--- config.mk ---
export PLATFORM = ihp-sg13g2
export DESIGN_NAME = mdu_seq
export DESIGN_NICKNAME = d
export VERILOG_FILES = /design/src/rtl/mdu_seq_pkg.sv /design/src/rtl/mdu_step.sv /design/src/rtl/mdu_seq.sv
export SDC_FILE = /design/constraint.sdc
export NUM_CORES = 1
export LEC_CHECK = 0
export BUFFER_PORTS_ARGS = -buffer_cell sg13g2_buf_2
export CORE_MARGIN = 18
export CORE_UTILIZATION = 50
export DETAILED_ROUTE_END_ITERATION = 16
export MAX_ROUTING_LAYER = Metal4
export PLACE_DENSITY = 0.67
export SKIP_LAST_GASP = 1
export SYNTH_ARGS = -nofsm -noshare
export SYNTH_HDL_FRONTEND = slang
export SYNTH_SLANG_ARGS = --single-unit
--- constraint.sdc ---
create_clock -name clk -period 6.9 [get_ports clk]
set_clock_uncertainty 0.2 [all_clocks]
set_input_delay 1.725 -clock clk [delete_from_list [all_inputs] [get_ports clk]]
set_output_delay 1.725 -clock clk [all_outputs]
set_load 0.05 [all_outputs]
--- src/rtl/mdu_seq_pkg.sv ---
// Purpose: shared RV32M op encoding and fixed divide results for the MDU sequencer.
// Latency: n/a (types and constants only).
// Backpressure: n/a.
package mdu_seq_pkg;

    typedef enum logic [2:0] {
        MUL,
        MULH,
        MULHSU,
        MULHU,
        DIV,
        DIVU,
        REM,
        REMU
    } mdu_op_e;

    localparam logic [31:0] DIV_BY_ZERO_Q = 32'hFFFF_FFFF;
    localparam logic [31:0] INT_MIN       = 32'h8000_0000;

    function automatic logic is_div_op(input mdu_op_e op);
        return op inside {DIV, DIVU, REM, REMU};
    endfunction

endpackage

--- src/rtl/mdu_step.sv ---
// Purpose: one radix-2 iteration; shift-add multiply or restoring-subtract divide.
// Latency: combinational.
// Backpressure: none; the caller decides when to register acc_out.
module mdu_step #(
    parameter int XLEN = 32
) (
    input  logic                is_div,
    input  logic [2*XLEN-1:0]   acc_in,
    input  logic [XLEN-1:0]     operand,
    output logic [2*XLEN-1:0]   acc_out
);

    logic [XLEN:0]   sum;
    logic [XLEN:0]   rem_sh;
    logic [XLEN-1:0] diff;

    always_comb begin
        // Multiply: acc = {product_hi, remaining multiplier}; carry of the add lands in the top bit.
        sum    = {1'b0, acc_in[2*XLEN-1:XLEN]} + (acc_in[0] ? {1'b0, operand} : {(XLEN+1){1'b0}});
        // Divide: acc = {rem, quot}; shifted remainder needs one extra bit before the compare.
        rem_sh = acc_in[2*XLEN-1:XLEN-1];
        diff   = rem_sh[XLEN-1:0] - operand;
        if (is_div) begin
            if (rem_sh >= {1'b0, operand}) begin
                acc_out = {diff, acc_in[XLEN-2:0], 1'b1};
            end else begin
                acc_out = {acc_in[2*XLEN-2:0], 1'b0};
            end
        end else begin
            acc_out = {sum, acc_in[XLEN-1:1]};
        end
    end

endmodule

--- src/rtl/mdu_seq.sv ---
// Purpose: multi-cycle RV32M multiply/divide beside the E-stage ALU; MDU_EARLY_OUT_EN adds multiply early-out.
// Latency: XLEN+1 cycles start-to-done (1 cycle for divide-by-zero/overflow, fewer with early-out).
// Backpressure: stall_out holds F/D/E from start acceptance until done_out; flush_in aborts with no done.
module mdu_seq
    import mdu_seq_pkg::*;
#(
    parameter int XLEN     = 32,
    parameter int CNT_BITS = $clog2(XLEN) + 1
) (
    input  logic            clk,
    input  logic            reset,
    input  logic            flush_in,
    input  logic            start_in,
    input  mdu_op_e         op_in,
    input  logic [XLEN-1:0] src1_in,
    input  logic [XLEN-1:0] src2_in,
    output logic            stall_out,
    output logic            busy_out,
    output logic            done_out,
    output logic [XLEN-1:0] result_out
);

    typedef enum logic [1:0] {IDLE, BUSY, DONE} mdu_state_e;

    mdu_state_e          state_q, state_d;
    mdu_op_e             op_q;
    logic [2*XLEN-1:0]   acc_q;
    logic [XLEN-1:0]     opnd_q;
    logic [CNT_BITS-1:0] cnt_q;
    logic                neg_q;
    logic [XLEN-1:0]     result_q;

    logic                s1_neg, s2_neg, start_neg;
    logic [XLEN-1:0]     mag1, mag2;
    logic                div_zero, div_ovf;
    logic [XLEN-1:0]     fast_res;
    logic [2*XLEN-1:0]   step_acc, final_acc, prod;
    logic [XLEN-1:0]     quot, rem, fixed_res;
    logic                early, finish_cond;
    logic                go_slow, go_fast, step_en, finish;

    // Start-time operand conditioning: magnitudes plus the sign to reapply at the end.
    always_comb begin
        s1_neg    = src1_in[XLEN-1] & (op_in inside {MULH, MULHSU, DIV, REM});
        s2_neg    = src2_in[XLEN-1] & (op_in inside {MULH, DIV, REM});
        mag1      = s1_neg ? -src1_in : src1_in;
        mag2      = s2_neg ? -src2_in : src2_in;
        start_neg = (op_in == REM) ? s1_neg : (s1_neg ^ s2_neg);
        div_zero  = is_div_op(op_in) && (src2_in == '0);
        div_ovf   = (op_in inside {DIV, REM}) && (src1_in == INT_MIN) && (src2_in == '1);
        if (div_zero) begin
            fast_res = (op_in inside {DIV, DIVU}) ? DIV_BY_ZERO_Q : src1_in;
        end else begin
            fast_res = (op_in == DIV) ? INT_MIN : '0;
        end
    end

    mdu_step #(.XLEN(XLEN)) u_step (
        .is_div  (is_div_op(op_q)),
        .acc_in  (acc_q),
        .operand (opnd_q),
        .acc_out (step_acc)
    );

`ifdef MDU_EARLY_OUT_EN
    logic [CNT_BITS-1:0] rem_cnt;
    logic [XLEN-1:0]     mlt_mask;

    // Low rem_cnt bits of the accumulator still hold unconsumed multiplier bits.
    always_comb begin
        rem_cnt  = cnt_q - CNT_BITS'(1);
        mlt_mask = ~({XLEN{1'b1}} << rem_cnt);
        early    = !is_div_op(op_q) && ((step_acc[XLEN-1:0] & mlt_mask) == '0);
        final_acc = is_div_op(op_q) ? step_acc : (step_acc >> rem_cnt);
    end
`else
    assign early     = 1'b0;
    assign final_acc = step_acc;
`endif

    assign finish_cond = (cnt_q == CNT_BITS'(1)) || early;

    always_comb begin
        prod = neg_q ? -final_acc : final_acc;
        quot = final_acc[XLEN-1:0];
        rem  = final_acc[2*XLEN-1:XLEN];
        case (op_q)
            MUL:                 fixed_res = prod[XLEN-1:0];
            MULH, MULHSU, MULHU: fixed_res = prod[2*XLEN-1:XLEN];
            DIV, DIVU:           fixed_res = neg_q ? -quot : quot;
            default:             fixed_res = neg_q ? -rem : rem;
        endcase
    end

    always_comb begin
        state_d = state_q;
        go_slow = 1'b0;
        go_fast = 1'b0;
        step_en = 1'b0;
        finish  = 1'b0;
        case (state_q)
            IDLE: begin
                if (start_in) begin
                    if (div_zero || div_ovf) begin
                        go_fast = 1'b1;
                        state_d = DONE;
                    end else begin
                        go_slow = 1'b1;
                        state_d = BUSY;
                    end
                end
            end
            BUSY: begin
                step_en = 1'b1;
                if (finish_cond) begin
                    finish  = 1'b1;
                    state_d = DONE;
                end
            end
            default: state_d = IDLE;
        endcase
        if (flush_in) begin
            state_d = IDLE;
            go_slow = 1'b0;
            go_fast = 1'b0;
            step_en = 1'b0;
            finish  = 1'b0;
        end
    end

    always_ff @(posedge clk or negedge reset) begin
        if (!reset) begin
            state_q  <= IDLE;
            op_q     <= MUL;
            acc_q    <= '0;
            opnd_q   <= '0;
            cnt_q    <= '0;
            neg_q    <= 1'b0;
            result_q <= '0;
        end else begin
            state_q <= state_d;
            if (go_slow) begin
                op_q   <= op_in;
                // Divide: acc = {0, dividend}; multiply: acc = {0, multiplier}.
                acc_q  <= is_div_op(op_in) ? {{XLEN{1'b0}}, mag1} : {{XLEN{1'b0}}, mag2};
                opnd_q <= is_div_op(op_in) ? mag2 : mag1;
                neg_q  <= start_neg;
                cnt_q  <= CNT_BITS'(XLEN);
            end
            if (go_fast) begin
                result_q <= fast_res;
            end
            if (step_en) begin
                acc_q <= step_acc;
                cnt_q <= cnt_q - CNT_BITS'(1);
            end
            if (finish) begin
                result_q <= fixed_res;
            end
        end
    end

    assign stall_out  = ((state_q == IDLE) && start_in && !flush_in) || ((state_q == BUSY) && !flush_in);
    assign busy_out   = (state_q != IDLE);
    assign done_out   = (state_q == DONE) && !flush_in;
    assign result_out = result_q;

endmodule

**After elaboration in Yosys (flattened, before gate mapping)**

Cells that the tools add are included.

- Bits in writable memories: 0
- Bits in latches: 0
- ROM bits: 0
- Bits of input ports: 71
- Word-level logic and storage cells: 103
- Output and inout bits: 35
- Memories: 0
- Flip-flop bits (word level): 140

- Add/subtract/negate cells: 8
- Magnitude comparators: 1
- Shifts and indexed selects: 0
- Reduce and logical (&&, ||, !) cells: 25
- Div/mod/pow operators: 0
- Bitwise operators: 3
- Equal/unequal tests: 20
- Muxes and demuxes: 39
- Multipliers: 0

Operators with widths:

| operator | count |
|---|---|
| 2-to-1 mux 32 bit | 12 |
| 2-to-1 mux 64 bit | 5 |
| negator 32 bit | 4 |
| one-hot mux 32 bit (3 select lines) | 1 |
| == test 32 bit, second input constant | 2 |
| negator 64 bit | 1 |
| adder 32 x 33 -> 33 bit | 1 |
| greater-or-equal comparator 33 x 32 -> 1 bit | 1 |
| logical NOT 32 bit | 1 |
| subtractor 32 bit | 1 |
| == test 3 bit, second input constant | 8 |
| 2-to-1 mux 1 bit | 14 |
| 2-to-1 mux 6 bit | 2 |
| nonzero test 4 bit | 3 |
| nonzero test 2 bit | 5 |
| == test 3 x 2 -> 1 bit, second input constant | 3 |
| 2-to-1 mux 2 bit | 4 |
| logical AND 1 bit | 7 |
| == test 3 x 1 -> 1 bit, second input constant | 2 |
| == test 6 x 1 -> 1 bit, second input constant | 1 |
| inequality test 3 bit, second input constant | 2 |
| subtractor 6 x 1 -> 6 bit, second input constant | 1 |
| one-hot mux 2 bit (2 select lines) | 1 |
| logical NOT 3 bit | 1 |
| other kinds (11) | 13 |

**Logic depth before layout (Yosys ltp)**

Gate-level depths: netlist of the first run.

- Word-level depth: 11
- Mapped depth: 25
- Gate-level depth less buffers: 16

**Cells and area by module**

A second synthesis of the first run with hierarchy kept.

- Cell total of the unflattened synthesis: 2412
- Area, all modules: 29604.7 µm²

By module, submodules not included:

| module | area an instance (µm²) | sequential area each (µm²) | cells an instance | instances |
|---|---|---|---|---|
| mdu_seq | 20275.9 | 6858.4 | 1491 | 1 |
| mdu_step | 9328.8 | 0.0 | 921 | 1 |

**Worst setup path before layout of the first run**

Ideal clock, no wire load.

- Kind: input to output
- From: input port flush_in
- To: output port stall_out
- Arrival: 2.473 ns
- Cell stages on the path: 5
- Required time: 4.975 ns
- Path slack: 2.502 ns
- Path buffers: 3
- Path through: nand3b_1 buf_1 buf_1 buf_1 nand2_1

- Cells in the longest elaborated chain, start to end: 3
- Elaborated cells between the ends (all ways): 4
- Those cells by class: reduce/logical: 4

Ends and longest elaborated chain:

| item | RTL line | source |
|---|---|---|
| from (decl) | mdu_seq.sv:12 | `input logic flush_in,` |
| logical NOT 1 bit (*) | mdu_seq.sv:163 | `assign stall_out = ((state_q == IDLE) && start_in && !flush_in) \|\| ((state_q == BUSY) && !flush_in);` |
| logical AND 1 bit | mdu_seq.sv:163 |  |
| logical OR 1 bit (*) | mdu_seq.sv:163 |  |
| to (decl) | mdu_seq.sv:17 | `output logic stall_out,` |

Every way passes the cells marked *; elsewhere a longest branch is shown, timed or not.

**Worst setup path in the final report of the first run**

- From: input port src2_in[0]
- To: register opnd_q[3]

- Cells in the longest elaborated chain, start to end: 7
- Elaborated cells between the ends (all ways): 12
- Those cells by class: add/sub: 1; eq/ne: 1; mux: 6; reduce/logical: 4

Ends and longest elaborated chain:

| item | RTL line | source |
|---|---|---|
| from (decl) | mdu_seq.sv:16 | `input logic [XLEN-1:0] src2_in,` |
| parallel branches: the longest is 7 deep, another holds negator 32 bit | n/a |  |
| to (signal assigned) | mdu_seq.sv:146 | `opnd_q <= is_div_op(op_in) ? mag2 : mag1;` |
| to (decl) | mdu_seq.sv:28 | `logic [XLEN-1:0] opnd_q;` |

Several ways; the timed one is not identified.
A chain may end at the register's enable or synchronous reset.

==> impl.org, run 1 <==
** Run status
- The flow ran to the end, but the final reports show violations.
- Violated checks :: max-fanout violations

** Routing
- Total detailed-routing wirelength :: 84.2 mm
- After detailed routing, the number of vias per cell comes to 7.18.
- Number of iterations in the first detailed-routing pass :: 5
- DRC Markers :: 0
- Vias post-DR :: 19679
- DRC marker count from the first detailed-route iteration :: 1811
- Antenna-violating nets left :: 0
- After detailed routing, the average wire length per cell comes to 30.7 µm.

** Clock network
- Total setup buffers inserted after CTS :: 0
- The H-tree was split into 5 levels.
- Latest clock arrival within the worst-skew pair :: 0.38 ns
- CTS saw 140 sinks.
- CTS Buffer Depth :: 3
- Clock tree from TritonCTS :: done
- Clock-pin slew was measured on the worst setup and hold paths at 0.03 ns.
- CTS placed an instance of buf_8 at the clock tree root.
- Quantity of gates resized following cts :: 0
- Buffers inserted during clock tree synthesis total 49.
- Hold_buf cts :: 0

** Final layout
- 0 antenna diodes ended up in the layout.
- Final std cells w/o fill :: 2742
- Commonest cells after routing, fill and taps aside :: 312 x o21ai_1, 295 x nor2_1, 292 x nand2_1, 255 x a21oi_1, 243 x buf_1
- Number of fill cells in the layout :: 3794
- Post-route design area :: 0.0326 mm²
- Final design utilization :: 52.0%
- Share of post-route cells with drive strength above 1 :: 6.82%
- Across the whole layout, storage elements account for 0.00686 mm².
- Compared with the post-synthesis result, the final layout area differs by 2.61%.
- NumNets Final :: 2803
- Leaving out fill and tap cells, the most frequent cell in the layout is o21ai_1.
- Area of the multi-input gates :: 0.0210 mm²

** Critical path
- Worst Path Class, Setup :: input pin to flop
- Critical path fanouts, max :: 8
- FF-to-FF path depth :: 18
- Critical Path End Type :: flop
- The worst setup path is launched from an input pin.
- At the worst endpoint, the arrival time is 5.09 ns.
- For the worst setup path, the data required time is 6.95 ns.

** Yosys
- The synthesized netlist contains 38 unique library cells.
- For this run, the number of Yosys warnings is 1.
- After synthesis, flip-flops and latches occupy 21.6% of the total area.
- Total standard cell area after synthesis :: 0.0318 mm²
- Synthesized instance count :: 2696
- Number of storage elements in the synthesis netlist :: 140
- The number of nets in the synthesized netlist is 2767.
- In this run the mean area of a mapped cell was 11.8 µm².

** Global route
- Global routing usage summed across all routing layers :: 17.8%
- Number of global-route vias before repair :: 18379
- Global-route wire length before repair :: 128 mm
- Entering global routing, the biggest net connects 17 pins.
- After global routing the overflow that remains totals 0.
- The initial antenna violation count came to 0.

** STA
- The number of pins exceeding their max-slew limit in the final report was 0.
- The routed design could run at a clock period as short as 5.04 ns.
- Setup violations remaining at the end of the flow were counted as 0.
- Slew at the pin closest to its max-slew limit :: 0.911 ns
- Measured against its own limit, the worst slew margin works out to 63.7%.
- Number of max-fanout violations in the final report :: 1
- Hold violation count in the final report :: 0
- Final cycle utilization of the critical path :: 73.1%
- Max Fclk :: 0.198 GHz
- Setup Total Neg Slack :: 0 ns
- Setup repair after global routing left no endpoint under its margin.

** Floorplanning
- In this run the vertical extent of the chip is 288 µm.
- The die is 288 µm wide.
- The total area inside the core boundary comes to 0.0627 mm².
- IO Count :: 106
- Number of well-tap cells placed :: 0
- Once the floorplan was initialized, standard cells occupied 50.6% of the core.
- Number of standard-cell rows in the floorplan :: 66
- Die area :: 0.0830 mm²

** Run
- Count of max-cap constraint violations :: 0

** Place
- Sum of net half-perimeters after detailed placement :: 70.2 mm
- Placed cell count :: 2681
- PortBufs :: 105
- Routability congestion estimate :: 0.752
- After detailed placement, the total cell area comes to 0.0310 mm².

** Worst hold path
- In this run the worst hold path is classified as flop to flop.
- Number of instances on the worst hold path :: 2

** Power
- For this design the static power due to leakage is 2020 nW.
- IR drop worst, VDD :: 3.88 mV
- Power density of the placed cells :: 186 mW/mm²
## cells in the mapped netlist, drive strengths merged
cell | n | area (µm²)
a21o | 43 | 546
a21oi | 261 | 2400
a221oi | 63 | 914
a22oi | 37 | 401
and2 | 53 | 481
and3 | 23 | 292
and4 | 16 | 232
buf | 365 | 3470
dfrbpq | 140 | 6860
inv | 84 | 461
mux2 | 64 | 1160
nand2 | 293 | 2130
nand2b | 37 | 336
nand3 | 108 | 980
nand3b | 15 | 191
nand4 | 43 | 468
nor2 | 298 | 2170
nor2b | 53 | 495
nor3 | 77 | 728
nor4 | 46 | 610
o21ai | 312 | 2830
or2 | 33 | 299
or3 | 31 | 396
or4 | 18 | 261
xnor2 | 126 | 1830
xor2 | 57 | 827
## cells by family (layout without fill, tap and decap cells)
logic type	Yosys count	in the layout	share of synthesized area, %
buffers and inverters	449	495	12.4
multiplexers	64	64	3.65
flip-flops	140	140	21.6
XOR/XNOR	183	183	8.36
AO/OA/AOI/OAI	716	716	22.3
AND/OR/NAND/NOR	1144	1144	31.7
## worst paths after layout
| kind | startpoint | end | slack [ns] |
|---|---|---|---|
| max | src2_in[0] | opnd_q[3]$_DFFE_PN0P_ | 1.86 |
| min | opnd_q[2]$_DFFE_PN0P_ | opnd_q[2]$_DFFE_PN0P_ | 0.09 |
| max reg2reg | acc_q[52]$_DFFE_PN0P_ | result_out[11]$_DFFE_PN0P_ | 2.03 |
| min reg2reg | opnd_q[2]$_DFFE_PN0P_ | opnd_q[2]$_DFFE_PN0P_ | 0.09 |
| max in group asynchronous | reset | acc_q[35]$_DFFE_PN0P_ | 3.78 |
| min in group asynchronous | reset | result_out[2]$_DFFE_PN0P_ | 1.37 |
## layout make-up
type	instances	share of cell area, %
Multi-Input combinational cell	2107	64.4
Sequential cell	140	21.0
Timing Repair Buffer	350	8.39
Clock buffer	49	4.61
Inverter	84	1.41
Clock inverter	12	0.200
## stage by stage
stage          total power, W  hold slack (ns)  worst slack [ns]
2_1_floorplan         0.00430           0.0604              2.50
3_3_place_gp          0.00491           0.0785              1.71
3_5_place_dp          0.00497           0.0839              1.58
4_1_cts               0.00598           0.0907              1.98
5_1_grt               0.00642            0.112              1.62
6_report              0.00606           0.0871              1.86
## routing by layer
layer   part of all wire, %  wire length [µm]  vias to the layer above  track usage [%]
Metal1                    -                 -                     9385                -
Metal2                   46             39000                     9247             31.7
Metal3                   45             37600                     1047             20.0
Metal4                  9.1              7620                        0             1.23
Metal5                    0                 0                        -                -
## critical path: stages
cell	delay [ns]
buf_2	0.09
nor4_2	0.20
nand4_1	0.24
nor4_2	0.21
nand4_1	0.38
nor4_2	0.30
nand3b_1	0.22
nor4_1	0.21
and2_1	0.17
a21oi_1	0.07
nand2b_1	0.18
buf_1	0.17
buf_2	0.14
buf_1	0.15
buf_1	0.17
buf_1	0.19
buf_1	0.15
nand2_1	0.07
o21ai_1	0.05
## state kept, by name, summed over array words and instances (netlist names)
signal and count:
acc_q 64, op_q 3, opnd_q 32, result_out 32, cnt_q 6, neg_q 1
state_q 2
## report_power, final
| part | internal, W | switching (W) |
|---|---|---|
| registers | 0.00148 | 0.000226 |
| logic | 0.00116 | 0.00219 |
| clock network | 0.000693 | 0.000308 |
Power figures use the tool's default switching activity.
==> run 2, diff against run 1 <==
--- a/config.mk
+++ b/config.mk
@@ -10,7 +10,7 @@
 export CORE_UTILIZATION = 50
 export DETAILED_ROUTE_END_ITERATION = 16
 export MAX_ROUTING_LAYER = Metal4
-export PLACE_DENSITY = 0.67
+export PLACE_DENSITY = 0.7
 export SKIP_LAST_GASP = 1
 export SYNTH_ARGS = -nofsm -noshare
 export SYNTH_HDL_FRONTEND = slang
==> constraint.sdc (replaced) <==
create_clock -name clk -period 4.2 [get_ports clk]
set_clock_uncertainty 0.2 [all_clocks]
set_input_delay 1.05 -clock clk [delete_from_list [all_inputs] [get_ports clk]]
set_output_delay 1.05 -clock clk [all_outputs]
set_load 0.05 [all_outputs]
==> impl.org, run 2 (synthesis results as in run 1) <==
** Run status
- The run finished, with violations left.
- The final reports fail on max-fanout violations.

** Floorplanning
- Number of well-tap cells placed :: 0
- Starting Density :: 50.6%
- In this run the horizontal extent of the chip is 288 µm.
- The total area inside the core boundary comes to 0.0627 mm².
- The initialized floorplan defines 66 standard-cell rows.
- 106 I/O pins were placed.
- The die is 288 µm tall.
- Die area :: 0.0830 mm²

** Clock network
- In this run the post-CTS setup repair buffer count came out at 0.
- Post-CTS repair changed the size of 0 cells.
- CTS built an H-tree with a depth of 5.
- Clock tree synthesis found a total of 140 sinks.
- Clock tree from TritonCTS :: done
- Clock-pin slew was measured on the worst setup and hold paths at 0.03 ns.
- Buffers inserted during clock tree synthesis total 49.
- In this run the clock root is driven by a buf_8.
- Latest clock arrival within the worst-skew pair :: 0.38 ns
- CTS Buffer Depth :: 3
- Hold_buf cts :: 0

** Power
- For this design the total switching power over the nets is 0.00450 W.
- Internal Power :: 0.00556 W
- Power density of the placed cells :: 304 mW/mm²
- Overall power :: 0.0101 W
- Combinational logic is responsible for 55.7% of the overall power.
- The analysis attributes to cell leakage a power of 2000 nW.
- Switching Fraction :: 44.7%
- Sequential cells burn 27.9% of the power.
- In this run, the clock network consumes 16.4% of the power.
- The worst-case IR drop observed on VDD is 6.24 mV.

** Critical path
- In this run the critical register-to-register path is captured at result_out[24]$_DFFE_PN0P_.
- Startpoint types :: flop
- Arrival time worst endpoint :: 4.07 ns
- Of all nets on the critical path, the largest fanout is 8.
- Reg2Reg Launch Point :: acc_q[44]$_DFFE_PN0P_
- Critical Path End Type :: flop
- In this run the worst setup path terminates at result_out[24]$_DFFE_PN0P_.
- Setup slack on the worst flop-to-flop path :: 0.17 ns
- First element of the critical path :: acc_q[44]$_DFFE_PN0P_
- For the worst flop-to-flop path, the logic depth is 18.
- Data required time of the critical path :: 4.24 ns
- The critical path in this run is classified as flop to flop.

** STA
- The hold violation total from the final report came to 0.
- The number of max-fanout violations in the final report is 1.
- Timing would allow up to 0.248 GHz.
- Subtracting the final worst setup slack from the clock period gives 4.03 ns.
- The number of pins exceeding their max-slew limit in the final report was 0.
- Headroom to the max-slew limit :: 83.6%
- Setup Total Neg Slack :: 0 ns
- Slew at the pin closest to its max-slew limit :: 0.412 ns
- Setup violations remaining at the end of the flow were counted as 0.
- Final cycle utilization of the critical path :: 95.9%
- Setup repair after global routing left no endpoint under its margin.

** Routing
- DRC Markers :: 0
- Detailed-route wire length per cell :: 30.1 µm
- Vias post-DR :: 19950
- After detailed routing, the number of vias per cell comes to 7.13.
- Before antenna repair, the detailed router went through 5 iterations.
- Total detailed-routing wirelength :: 84.3 mm
- The count of nets left with antenna violations once routing finished came out at 0.
- In this run, the number of DRC markers left after iteration 0 of detailed routing was 1724.

** Final layout
- Commonest cells after routing, fill and taps aside :: 312 x o21ai_1, 295 x nor2_1, 292 x nand2_1, 292 x buf_1, 255 x a21oi_1
- Most common cell after layout, fill and taps aside :: o21ai_1
- Share of post-route cells with drive strength above 1 :: 6.97%
- After routing the design area is 0.0331 mm².
- Register bank with the most flops :: acc_q
- Sequential standard cell area :: 0.00686 mm²
- In the final design database the tool counted 2860 nets.
- Area of the multi-input gates :: 0.0210 mm²
- Antenna diode instance count :: 0
- Relative to the synthesized area, the layout overhead comes to 4.04%.
- The register with the most flip-flops in the layout has 64 of them.
- The layout has 3762 filler cells.

** Global route
- The number of global-route vias before repair is 18673.
- Largest net degree at the start of global routing :: 17
- Global routing usage summed across all routing layers :: 17.8%
- Global-route wire length before repair :: 128 mm
- The initial antenna violation count was 0.
- Summed over all layers, the global routing overflow is 0.

** Place
- PortBufs :: 105
- The HPWL after detailed placement is 70.4 mm.
- Routability congestion estimate :: 0.774
- Once placement finished, the instance area stood at 0.0315 mm².

** Worst hold path
- In this run the worst hold path is classified as flop to flop.

** Run
- Count of max-cap constraint violations :: 0
run 2: how the worst min path moves through the flow:
stage                                         start                        end  slack, ns  cells past startpoint
after global placement         cnt_q[5]$_DFFE_PN0P_       cnt_q[5]$_DFFE_PN0P_       0.08                      1
after detailed placement       cnt_q[5]$_DFFE_PN0P_       cnt_q[5]$_DFFE_PN0P_       0.09                      1
after CTS                      cnt_q[5]$_DFFE_PN0P_       cnt_q[5]$_DFFE_PN0P_       0.09                      1
final                         opnd_q[2]$_DFFE_PN0P_      opnd_q[2]$_DFFE_PN0P_       0.10                      2
after floorplan                cnt_q[5]$_DFFE_PN0P_       cnt_q[5]$_DFFE_PN0P_       0.06                      1
after global routing      result_out[6]$_DFFE_PN0P_  result_out[6]$_DFFE_PN0P_       0.12                      2
run 2: power by group through the flow:
stage                     Clock, W  Sequential, W  Combinational (W)
after floorplan                  0        0.00269            0.00438
after global placement           0        0.00279            0.00537
after detailed placement         0        0.00280            0.00546
after CTS                  0.00165        0.00279            0.00550
after global routing       0.00172        0.00285            0.00609
final                      0.00165        0.00280            0.00560
run 2: per-layer routing:
layer   routed length, µm  track usage [%]
Metal2              38900             31.4
Metal5                  0                -
Metal3              37500             20.0
Metal4               7930             1.48
run 2: cell type report:
cell class,count,area share [%]
clock inverter,12,0.198
multi-input combinational,2107,63.5
timing repair buffer,407,9.64
clock buffer,49,4.55
sequential,140,20.7
inverter,84,1.39
run 2: worst max-delay path, cell delays in order (launching register included):
cell and delay (ns):
dfrbpq_1 0.25, buf_1 0.18, nand2b_1 0.17, and2_1 0.12
a22oi_1 0.11, or4_1 0.25, a21oi_2 0.14, nor3_2 0.08
o21ai_1 0.23, buf_2 0.24, buf_1 0.17, and4_1 0.20
nor3_1 0.07, a21oi_1 0.19, nand3_1 0.29, o21ai_1 0.32
nand3b_1 0.16, a221oi_1 0.37, o21ai_1 0.15
run 2: stage by stage:
step | setup slack, ns | cells | utilization, % | hold WS, ns
floorplan | 0.511 | 2696 | - | 0.0604
global placement | 0.230 | 2738 | 50.2 | 0.0821
detailed placement | 0.0853 | 2738 | 50.2 | 0.0870
CTS | 0.361 | 2799 | 52.7 | 0.0938
global route | 0.00881 | 2799 | 52.7 | 0.117
finish | 0.171 | 2799 | 52.7 | 0.100
==> run 3, diff against run 2 <==
--- a/config.mk
+++ b/config.mk
@@ -10,7 +10,8 @@
 export CORE_UTILIZATION = 50
 export DETAILED_ROUTE_END_ITERATION = 16
 export MAX_ROUTING_LAYER = Metal4
-export PLACE_DENSITY = 0.7
+export PLACE_DENSITY = 0.73
+export REMOVE_ABC_BUFFERS = 1
 export SKIP_LAST_GASP = 1
 export SYNTH_ARGS = -nofsm -noshare
 export SYNTH_HDL_FRONTEND = slang
==> impl.org, run 3 (synthesis results as in run 1) <==
** STA
- Derived from the worst setup path, the maximum achievable clock frequency is 0.253 GHz.
- Setup violations remaining at the end of the flow were counted as 0.
- The number of max-fanout violations in the final report came to 1.
- The worst pin sits at a relative slew slack of 81.9%.
- Final Critical Period :: 3.95 ns
- The number of pins exceeding their max-slew limit in the final report was 0.
- Once routing completed, OpenROAD measured the worst setup slack at 0.247 ns.
- The hold violation total from the final report came to 0.
- For the pin with the worst max-slew slack, the measured transition is 0.454 ns.
- Setup repair after global routing left no endpoint under its margin.
- Dividing the final minimum period by the clock period gives 94.1%.

** Place
- Routability congestion estimate :: 0.708
- During placement, the flow inserted port buffers numbering 105.
- Worst setup slack after placement :: -0.0183 ns
- Sum of net half-perimeters after detailed placement :: 69.6 mm

** Floorplanning
- The region available for standard cell placement spans 0.0627 mm².
- Die width :: 288 µm
- The floorplan step defined a die boundary enclosing 0.0830 mm².
- Starting Density :: 50.6%
- In this run the core area contains 66 standard-cell rows.
- In this run the vertical extent of the chip is 288 µm.
- For this design the top-level I/O count stands at 106.
- Number of well-tap cells placed :: 0

** Final layout
- The filler cells instantiated in the layout total 3774.
- NumNets Final :: 2854
- Most common cell after layout, fill and taps aside :: o21ai_1
- Cells with a size suffix above 1 make up 7.34% of the layout.
- Register bank with the most flops :: acc_q
- Sequential standard cell area :: 0.00686 mm²
- 0 antenna diodes ended up in the layout.
- P&R area growth vs syn :: 4.05%
- The register with the most flip-flops in the layout has 64 of them.
- Commonest cells after routing, fill and taps aside :: 312 x o21ai_1, 295 x nor2_1, 292 x nand2_1, 276 x buf_1, 255 x a21oi_1
- In the final layout, the multi-input gates occupy 0.0210 mm².

** Critical path
- For the worst flop-to-flop path, the logic depth is 18.
- STA classifies the critical path endpoint as a flop.
- Buffers & Inverters on Critical Path :: 6
- Setup slack on the worst reg-to-reg path comes out at 0.30 ns.
- Crit path cell chain :: buf_2 -> nor4_1 -> and4_1 -> nand3_1 -> nor4_1 -> buf_1 -> nand4_1 -> nor2_1 -> nand2b_1 -> nor3_1 -> a21oi_1 -> nand2b_1 -> buf_2 -> buf_2 -> buf_1 -> buf_1 -> nor2_1 -> a21oi_1 -> a21oi_1
- In this run the number of cells on the critical path is 19.
- Data required time of the critical path :: 4.25 ns
- The worst setup path is launched from an input pin.
- Worst-path cell with the longest stage delay :: nor4_1
- Worst Path Class, Setup :: input pin to flop
- The kind of cell with the highest combined delay along the critical path is simple AND/OR/NAND/NOR gates.
- In this design, the stage delay of the slowest critical-path cell is 0.31 ns.
- Data on the critical path arrives at its endpoint at 4.00 ns.
- Critical path fanouts, max :: 8

** Routing
- Wire segments on Metal3 add up to 37.5 mm in the final route.
- Antenna-violating nets left :: 0
- After detailed routing, the number of remaining DRC violations is 0.
- Total detailed-routing wirelength :: 83.7 mm
- Vias per cell :: 7.07
- Before antenna repair, the detailed router went through 5 iterations.
- The routed design uses 7.54 mm of Metal4 wire.
- In the final routing, the length of wire on Metal2 measures 38.7 mm.
- Detailed routing inserted a total of 19756 vias.
- After detailed routing, the average wire length per cell comes to 30.0 µm.
- The detailed router finished its first iteration with 1707 violations.

** Global route
- Largest net degree at the start of global routing :: 17
- Global routing usage summed across all routing layers :: 17.8%
- Number of global-route vias before repair :: 18844
- After global routing the overflow that remains totals 0.
- Global-route wire length before repair :: 128 mm
- Initial antenna violation count :: 0

** Clock network
- Clock-pin slew was measured on the worst setup and hold paths at 0.02 ns.
- At the later pin of the worst-skew pair, clock insertion delay measures 0.38 ns.
- After clock tree synthesis, the repair step resized 0 gates.
- The H-tree generated during clock tree synthesis spans 5 levels.
- Clk root buf :: buf_8
- TritonCTS sink count :: 140
- CTS Buffer Depth :: 3
- Hold_buf cts :: 0
- Clock tree from TritonCTS :: done
- Post-CTS timing repair inserted 0 buffers for setup.
- TritonCTS created 49 clock buffers.

** Run status
- The checks that failed: max-fanout violations.
- The flow ran to the end, but the final reports show violations.

** Power
- Power spread over the standard cell area amounts to 301 mW/mm².
- VDD sags by at most 13.1 mV.
- Summed over all cells, the static leakage comes to 2000 nW.
- Overall power :: 0.00996 W

** Worst hold path
- Number of instances on the worst hold path :: 1
- Hold WC Path Type :: flop to flop

** Run
- Across the run, the number of max-cap violations was 0.
==> run 3: report_power, final <==
group	internal (W)	switching (W)
Combinational	0.00198	0.00351
Clock	0.00114	0.000509
Sequential	0.00244	0.000396
==> run 3: layout make-up <==
| cell class | instances | area share [%] |
|---|---|---|
| multi-input combinational | 2107 | 63.5 |
| sequential | 140 | 20.7 |
| timing repair buffer | 401 | 9.65 |
| clock inverter | 12 | 0.198 |
| inverter | 84 | 1.39 |
| clock buffer | 49 | 4.55 |
==> run 3: path summary, 6_finish.rpt <==
kind                                           start                    endpoint
worst max-delay path                      src1_in[0]       acc_q[21]$_DFFE_PN0P_
worst min-delay path            cnt_q[5]$_DFFE_PN0P_        cnt_q[5]$_DFFE_PN0P_
worst max register to register  acc_q[0]$_DFFE_PN0P_  result_out[28]$_DFFE_PN0P_
worst min register to register  cnt_q[5]$_DFFE_PN0P_        cnt_q[5]$_DFFE_PN0P_
max in group asynchronous                      reset      opnd_q[13]$_DFFE_PN0P_
min in group asynchronous                      reset       acc_q[17]$_DFFE_PN0P_
==> run 3: metrics by stage <==
stage / cell area (µm²) / std cells / utilization (%) / setup TNS, ns / hold slack, ns
after global placement: 31500 / 2727 / 50.1 / 0 / 0.0857
after floorplan: 28300 / 2331 / - / -78.36 / 0.0604
final: 33100 / 2793 / 52.7 / 0 / 0.0986
after detailed placement: 31500 / 2729 / 50.1 / -0.0550 / 0.0827
after global routing: 33100 / 2793 / 52.7 / 0 / 0.103
after CTS: 33000 / 2790 / 52.6 / 0 / 0.0908
==> run 3: layer usage <==
metal	share of wire (%)	global-route usage, %
Metal2	46	31.1
Metal3	45	20.3
Metal4	9.0	1.36
Metal5	0	-
